`config.mk`:
```
export PLATFORM = asap7
export DESIGN_NAME = fixed_vec_packer_flat
export DESIGN_NICKNAME = d
export VERILOG_FILES = /design/src/rtl/fixed_vec_packer_if.sv /design/src/rtl/fixed_vec_packer.sv /design/src/flat_wrapper.sv
export SDC_FILE = /design/constraint.sdc
export NUM_CORES = 2
export LEC_CHECK = 0
export CAP_MARGIN = 20
export CORE_ASPECT_RATIO = 0.75
export CORE_MARGIN = 2
export CORE_UTILIZATION = 50
export CORNER = TC
export CTS_BUF_LIST = BUFx4_ASAP7_75t_R
export DETAILED_ROUTE_END_ITERATION = 12
export DONT_BUFFER_PORTS = 1
export PLACE_DENSITY = 0.8
export RECOVER_POWER = 100
export SYNTH_ARGS = -nofsm -noshare
export SYNTH_HDL_FRONTEND = slang
export SYNTH_SLANG_ARGS = --single-unit
```
`constraint.sdc`:
```
# times in ps, capacitances in fF
create_clock -name clk -period 620 [get_ports clk]
set_clock_uncertainty 10 [all_clocks]
set_input_delay 31 -clock clk [delete_from_list [all_inputs] [get_ports clk]]
set_output_delay 31 -clock clk [all_outputs]
set_load 10 [all_outputs]
```
`src/rtl/fixed_vec_packer_if.sv`:
```
// ---------------------------------------------------------------------------
// fixed_vec_packer_if
//
// Bundles the element stream, the packed vector that feeds the adder tree,
// and the shadow-pipe status that goes alongside the tree output.
//
// Signals:
//   in_valid  - element present on in_data (producer -> packer)
//   in_ready  - packer can accept an element (packer -> producer)
//   in_data   - signed element value
//   in_last   - element closes the current group (qualified by in_valid)
//   flush     - force emission of a partially filled vector
//   vec_data  - unpacked LANES-wide vector to the tree
//   vec_valid - one-cycle pulse, vec_data updated this cycle
//   sum_valid - tree output holds the sum of a packed vector this cycle
//   sum_last  - that sum closes a group
//   sum_count - number of real (non-pad) lanes in that sum
//
// Modports:
//   master - producer / test side (drives the element stream)
//   slave  - the packer itself
// ---------------------------------------------------------------------------
interface fixed_vec_packer_if #(
  parameter int DATA_WIDTH = 32,
  parameter int LANES      = 32
);
  localparam int CNT_W = $clog2(LANES) + 1;

  logic                         in_valid;
  logic                         in_ready;
  logic signed [DATA_WIDTH-1:0] in_data;
  logic                         in_last;
  logic                         flush;
  logic signed [DATA_WIDTH-1:0] vec_data [0:LANES-1];
  logic                         vec_valid;
  logic                         sum_valid;
  logic                         sum_last;
  logic [CNT_W-1:0]             sum_count;

  modport master (
    output in_valid,
    output in_data,
    output in_last,
    output flush,
    input  in_ready,
    input  vec_data,
    input  vec_valid,
    input  sum_valid,
    input  sum_last,
    input  sum_count
  );

  modport slave (
    input  in_valid,
    input  in_data,
    input  in_last,
    input  flush,
    output in_ready,
    output vec_data,
    output vec_valid,
    output sum_valid,
    output sum_last,
    output sum_count
  );
endinterface

```
`src/rtl/fixed_vec_packer.sv`:
```
// ---------------------------------------------------------------------------
// fixed_vec_packer
//
// Producer-side front end for the LANES-input pipelined adder tree. Serial
// signed elements arrive over a valid/ready handshake and are packed into a
// LANES-wide vector; short groups are zero-padded. A {valid, last, count}
// shadow pipe, TREE_LATENCY deep, marks the cycle on which the tree output
// holds the sum of each emitted vector.
//
// Ports:
//   clk   - clock, all state updates on posedge
//   rst_n - asynchronous, active-low reset
//   bus   - fixed_vec_packer_if.slave (element stream in, vector and sum
//           status out)
//
// Parameters:
//   DATA_WIDTH   - width of each signed element / vector lane
//   LANES        - vector width, power of two >= 2, equals tree fan-in
//   TREE_LATENCY - cycles from a vector update to the tree sum register
// ---------------------------------------------------------------------------
module fixed_vec_packer #(
  parameter int DATA_WIDTH   = 32,
  parameter int LANES        = 32,
  parameter int TREE_LATENCY = 5
) (
  input  logic                clk,
  input  logic                rst_n,
  fixed_vec_packer_if.slave   bus
);

  localparam int CW = $clog2(LANES);
  localparam int NW = CW + 1;

  // Fill pointer and staging buffer for the group being assembled
  logic [CW-1:0]                cnt;
  logic signed [DATA_WIDTH-1:0] staging [0:LANES-1];

  // Per-cycle decode
  logic                         beat;
  logic                         emit;
  logic [NW-1:0]                fill;
  logic signed [DATA_WIDTH-1:0] next_vec [0:LANES-1];

  // Side information that travels with vec_valid into the shadow pipe
  logic                         vec_last;
  logic [NW-1:0]                vec_count;

  // Shadow pipe stages; stage k holds the entry that entered k+1 cycles ago
  logic [TREE_LATENCY-1:0]      pipe_valid;
  logic [TREE_LATENCY-1:0]      pipe_last;
  logic [NW-1:0]                pipe_count [0:TREE_LATENCY-1];

  // Handshake and emit decode. fill is the group length including the beat
  // on this cycle, which is the number of real lanes if we emit now.
  always_comb begin
    beat = bus.in_valid && bus.in_ready;
    fill = beat ? ({1'b0, cnt} + NW'(1)) : {1'b0, cnt};
    if (beat) begin
      emit = (cnt == CW'(LANES - 1)) || bus.in_last || bus.flush;
    end else begin
      emit = bus.flush && (cnt != '0);
    end
  end

  // Next vector contents: the closing beat is forwarded straight into its
  // lane, so the vector does not need an extra cycle through the staging
  // buffer. Lanes at or above the fill level are forced to zero padding.
  always_comb begin
    for (int i = 0; i < LANES; i++) begin
      next_vec[i] = '0;
      if (NW'(i) < fill) begin
        if (beat && (CW'(i) == cnt)) begin
          next_vec[i] = bus.in_data;
        end else begin
          next_vec[i] = staging[i];
        end
      end
    end
  end

  // in_ready is held low through reset and rises on the first edge after
  // release; the tree never stalls, so it stays high from then on.
  always_ff @(posedge clk or negedge rst_n) begin
    if (!rst_n) begin
      bus.in_ready <= 1'b0;
    end else begin
      bus.in_ready <= 1'b1;
    end
  end

  // Staging buffer and fill pointer. Emission clears everything so the
  // next group can start on the very next cycle without a bubble, and so
  // that unwritten lanes are always zero.
  always_ff @(posedge clk or negedge rst_n) begin
    if (!rst_n) begin
      cnt <= '0;
      for (int i = 0; i < LANES; i++) begin
        staging[i] <= '0;
      end
    end else if (emit) begin
      cnt <= '0;
      for (int i = 0; i < LANES; i++) begin
        staging[i] <= '0;
      end
    end else if (beat) begin
      cnt          <= cnt + CW'(1);
      staging[cnt] <= bus.in_data;
    end
  end

  // Vector register towards the tree. vec_data is held between emissions;
  // the tree re-summing it is harmless because only the shadow pipe marks
  // meaningful sums. last/count are zero outside the emission pulse so the
  // shadow pipe carries clean zeros between entries.
  always_ff @(posedge clk or negedge rst_n) begin
    if (!rst_n) begin
      bus.vec_valid <= 1'b0;
      vec_last      <= 1'b0;
      vec_count     <= '0;
      for (int i = 0; i < LANES; i++) begin
        bus.vec_data[i] <= '0;
      end
    end else begin
      bus.vec_valid <= emit;
      vec_last      <= emit && beat && bus.in_last;
      vec_count     <= emit ? fill : '0;
      if (emit) begin
        for (int i = 0; i < LANES; i++) begin
          bus.vec_data[i] <= next_vec[i];
        end
      end
    end
  end

  // Shadow pipe. An entry entering with vec_valid at cycle T reaches the
  // last stage at T+TREE_LATENCY, the same cycle the tree output register
  // holds that vector's sum. Every stage shifts every cycle, so back-to-back
  // emissions stay distinct.
  always_ff @(posedge clk or negedge rst_n) begin
    if (!rst_n) begin
      pipe_valid <= '0;
      pipe_last  <= '0;
      for (int i = 0; i < TREE_LATENCY; i++) begin
        pipe_count[i] <= '0;
      end
    end else begin
      pipe_valid[0] <= bus.vec_valid;
      pipe_last[0]  <= vec_last;
      pipe_count[0] <= vec_count;
      for (int i = 1; i < TREE_LATENCY; i++) begin
        pipe_valid[i] <= pipe_valid[i-1];
        pipe_last[i]  <= pipe_last[i-1];
        pipe_count[i] <= pipe_count[i-1];
      end
    end
  end

  assign bus.sum_valid = pipe_valid[TREE_LATENCY-1];
  assign bus.sum_last  = pipe_last[TREE_LATENCY-1];
  assign bus.sum_count = pipe_count[TREE_LATENCY-1];

endmodule

```
`src/flat_wrapper.sv`:
```
// flat-port wrapper written by rule: the top's interface ports become plain ports
module fixed_vec_packer_flat 
#(
  parameter int DATA_WIDTH   = 32,
  parameter int LANES        = 32,
  parameter int TREE_LATENCY = 5
)
  (clk, rst_n, bus_in_valid, bus_in_data, bus_in_last, bus_flush, bus_in_ready, bus_vec_data, bus_vec_valid, bus_sum_valid, bus_sum_last, bus_sum_count);
  fixed_vec_packer_if #(.DATA_WIDTH(DATA_WIDTH), .LANES(LANES)) bus_i ();
  input  logic clk;
  input  logic rst_n;
  input wire logic [$bits(bus_i.in_valid)-1:0] bus_in_valid;
  input wire logic [$bits(bus_i.in_data)-1:0] bus_in_data;
  input wire logic [$bits(bus_i.in_last)-1:0] bus_in_last;
  input wire logic [$bits(bus_i.flush)-1:0] bus_flush;
  output wire logic [$bits(bus_i.in_ready)-1:0] bus_in_ready;
  output wire logic [$bits(bus_i.vec_data)-1:0] bus_vec_data;
  output wire logic [$bits(bus_i.vec_valid)-1:0] bus_vec_valid;
  output wire logic [$bits(bus_i.sum_valid)-1:0] bus_sum_valid;
  output wire logic [$bits(bus_i.sum_last)-1:0] bus_sum_last;
  output wire logic [$bits(bus_i.sum_count)-1:0] bus_sum_count;
  assign bus_i.in_valid = bus_in_valid;
  assign bus_i.in_data = bus_in_data;
  assign bus_i.in_last = bus_in_last;
  assign bus_i.flush = bus_flush;
  assign bus_in_ready = bus_i.in_ready;
  assign bus_vec_data = {>>{bus_i.vec_data}};
  assign bus_vec_valid = bus_i.vec_valid;
  assign bus_sum_valid = bus_i.sum_valid;
  assign bus_sum_last = bus_i.sum_last;
  assign bus_sum_count = bus_i.sum_count;
  fixed_vec_packer #(.DATA_WIDTH(DATA_WIDTH), .LANES(LANES), .TREE_LATENCY(TREE_LATENCY)) u_core (.clk(clk), .rst_n(rst_n), .bus(bus_i));
endmodule
```
==> impl_results.md <==
* Status: complete, but fails checks
* Failing checks: max-capacitance violations, max-slew violations, negative setup slack
* Hold Path Class: in2reg
* Vias per std cell at 9.03
* Worst relative slew slack at -76.1%
* NumNets Final at 11,500
* Max Fclk at approximately 1500 MHz
* Number of DRC markers in iteration 0 at 4,549
* Finished Layout Cells at 12,200
* Detailed-route via count at 110,000
* DR pass1 iterations at 6
* M4 routed WL at 10,800 um
* CORE AREA at 2900 um2
* Share of layout cells above drive strength 1 at 23.0%
* Area Growth Syn to Fin at 9.09%
* Worst-margin pin slew at 564 ps
* Synth warnings at 1
* Routed Antenna Nets at 0
* Syn_area_per_cell at 0.153 um2
* Part of the power in registers at 37.2%
* Synth unique cells at 36
* Crit path cell chain: BUFx3, AND3x1, OA211x2, OR3x2, BUFx10, BUFx4, OA211x2
* Worst Path Max Fanout at 111
* Die width at approximately 66 um
* Fin Setup TNS at -3097 ps
* Vias in the first global route at 91,100
* Static Leak at 1110 nW
* IO Port Bufs at 0
* CP peak stage delay at 119 ps
* Critical path endpoint category: flop
* Std cell rows at 172
* Total Power at 6.59 mW
* Clock latency on the worst-skew pair at 161 ps
* P per Cell Area at 4130 nW/um2
* Net Sw Frac at 38.3%
* Top sig layer: M7
* Critical Path RT at 753 ps
* Final GP Congestion at around 0.60
* GRT Total Usage at 16.5%
* Sw power at 2.52 mW
* Worst EP arrival at between 800 and 900 ps
* WL/cell at 4.00 um
* CP max stage cell: OA211x2
* Setup WS pre-CTS at between 30 and 40 ps
* Maximum Capacitance Violations at 3
* Comb power frac at roughly 18%
* Ant diodes at 0
* Ports at roughly 1,100
* Clock share of power at 45.1%
* R2r setup slk at -53 ps
* Pint at ~4.1 mW
* Worst vdd ir at 2520 uV
* Starting density of the core at between 50% and 60%
* Largest net degree at the start of global routing at 218
* Synth Cell Area at 1460 um2
* #FFs+latches synth at 2,070
* WL final at just under 50,000 um
* Seq/Total Area, Yosys at 53.6%
* GR Overflow Total at 0
* Root Buffer: BUFx4
* Top FF cell, synth: DFFASRHQNx1
* Clk sink count at just over 2,000
* Hold Fails Final Rpt at 0
* Post-synthesis cell count at 9,558
* M3 routed WL at 22,200 um
* Area after DPL at 1510 um2
* Placed insts at between 10,000 and 15,000
* Fin crit share at 108%
* CP dominant cell by count: OA211x2
* Max Root-Sink Buffers at 4
* Die ar. at 3380 um2
* CTS clk-pin slew, worst paths at between 15 and 20 ps
* M2 WL at 12,100 um
* Final setup fails at 189
* Hpwl dp at 27,700 um
* RSZ-0062 raised after global routing: no
* Max Slew Vio Count at 988
* Final setup margin at -52.6 ps
* CP Launch Type: flop
* Synth async-reset ratio at 100%
* CTS Buf Count at approximately 350
* Die height at between 50 and 60 um
* H-tree levels at 5
* TritonCTS clock tree: done
* Remaining DRCs at 0
* Worst Setup Path Type: reg2reg
* Min Tclk post-route at 673 ps
* First-pass GRT wire length at roughly 67,000 um
* Final Cell Area at 1600 um2
## placed cells by master (no fill, tap or decap), drive strengths merged, types with 9 or more instances in the layout
| master | Yosys | final |
|---|---|---|
| OA211 | 1122 | 1122 |
| DFFASRHQN | 2070 | 2070 |
| BUF | 1059 | 1021 |
| OAI21 | 100 | 100 |
| AO32 | 384 | 384 |
| AO22 | 128 | 128 |
| OR3 | 262 | 262 |
| INV | 1149 | 1236 |
| OA22 | 64 | 64 |
| AND2 | 74 | 74 |
| OR2 | 203 | 203 |
| AND3 | 173 | 173 |
| OR4 | 17 | 17 |
| AO21 | 461 | 461 |
| AOI21 | 102 | 102 |
| NAND2 | 1465 | 1465 |
| OR5 | 9 | 9 |
| OAI22 | 384 | 384 |
| OA21 | 42 | 42 |
| TIEHI | 1 | 2071 |
| NOR2 | 264 | 264 |
## cell families (layout without fill, tap and decap cells)
kind of cell / count (synthesis) / count (layout) / share of synthesized area [%]
DFF: 2070 / 2070 / 53.6
other: 1 / 2071 / 0.00299
AOI/OAI and AO/OA: 2801 / 2801 / 22.6
xor gates and xnor gates: 2 / 2 / 0.0219
and+or+nand+nor: 2476 / 2476 / 14.8
buffers and inverters: 2208 / 2258 / 8.98
## path summary, 6_finish.rpt
kind | startpoint | endpoint | cells past startpoint
min | bus_in_data[15] | u_core.staging[143]$_DFFE_PN0P_ | 6
max in group asynchronous | rst_n | u_core.bus.vec_data[274]$_DFFE_PN0P_ | 11
max | u_core.cnt[3]$_DFFE_PN0P_ | u_core.staging[787]$_DFFE_PN0P_ | 7
min in group asynchronous | rst_n | u_core.pipe_valid[4]$_DFF_PN0_ | 6
max reg2reg | u_core.cnt[3]$_DFFE_PN0P_ | u_core.staging[787]$_DFFE_PN0P_ | 7
min reg2reg | u_core.pipe_last[3]$_DFF_PN0_ | u_core.pipe_last[4]$_DFF_PN0_ | 1
## Yosys cell counts, drive strengths merged (100+ instances only)
cell	n	share of area, %
OA211	1122	8.9
NOR2	264	1.6
OAI22	384	3.8
AO22	128	1.2
NAND2	1465	8.8
DFFASRHQN	2070	54
AO32	384	3.1
AO21	461	2.8
OR2	203	1.2
OAI21	100	0.80
BUF	1059	5.5
OR3	262	1.6
AND3	173	1.0
INV	1149	3.4
AOI21	102	0.81
## worst max-delay path: cells and delay by family, from the launching register on
kind	cells	cell delay, ps
buf+inv	3	169
simple gates	2	98
flops	1	67
compound gates	2	174
## power groups by stage
stage / clock network (mW) / logic, mW / registers (mW)
final: 2.97 / 1.17 / 2.45
after global routing: 3.10 / 1.21 / 2.45
after global placement: 0 / 0.973 / 2.51
after CTS: 2.94 / 1.15 / 2.45
after detailed placement: 0 / 0.981 / 2.51
after floorplan: 0 / 0.945 / 2.50
## sequential cells by signal (all words and copies together) (netlist names)
name	cells
u_core.pipe_count	24
u_core.cnt	5
u_core.pipe_valid	5
u_core.staging	992
u_core.vec_last	1
u_core.bus.vec_data	1024
u_core.bus.in_ready	1
u_core.pipe_last	5
u_core.bus.sum_count	6
u_core.vec_count	6
u_core.bus.vec_valid	1
## area by class of cell
class	instances	area, um2
Tap cell	518	15.1
Clock inverter	88	5.72
Clock buffer	501	51.1
Tie cell	2071	90.6
Timing Repair Buffer	520	52.1
Inverter	1149	50.4
Fill cell	13000	1300
Multi-Input combinational cell	5279	547
Sequential cell	2070	785
## stage by stage
stage,hold WS [ps],util [%]
finish,17.6,55.1
global route,2.21,55.1
CTS,0.224,55.1
detailed placement,24.5,52.1
global placement,26.2,52.1
floorplan,-0.163,-
## metal layers
metal | track usage [%] | vias to the layer above
M6 | 0.162 | 22
M5 | 6.78 | 127
M2 | 34.2 | 60000
M1 | - | 34200
M3 | 30.9 | 13800
M7 | 0.0713 | -
M4 | 10.3 | 2053
## repair_timing
action / CTS / global route
setup buffers: 0 / 6
setup endpoints to repair: 0 / 104
hold buffers: 320 / 1
hold endpoints to repair: 2926 / 3
(Power assumes the default switching activity.)
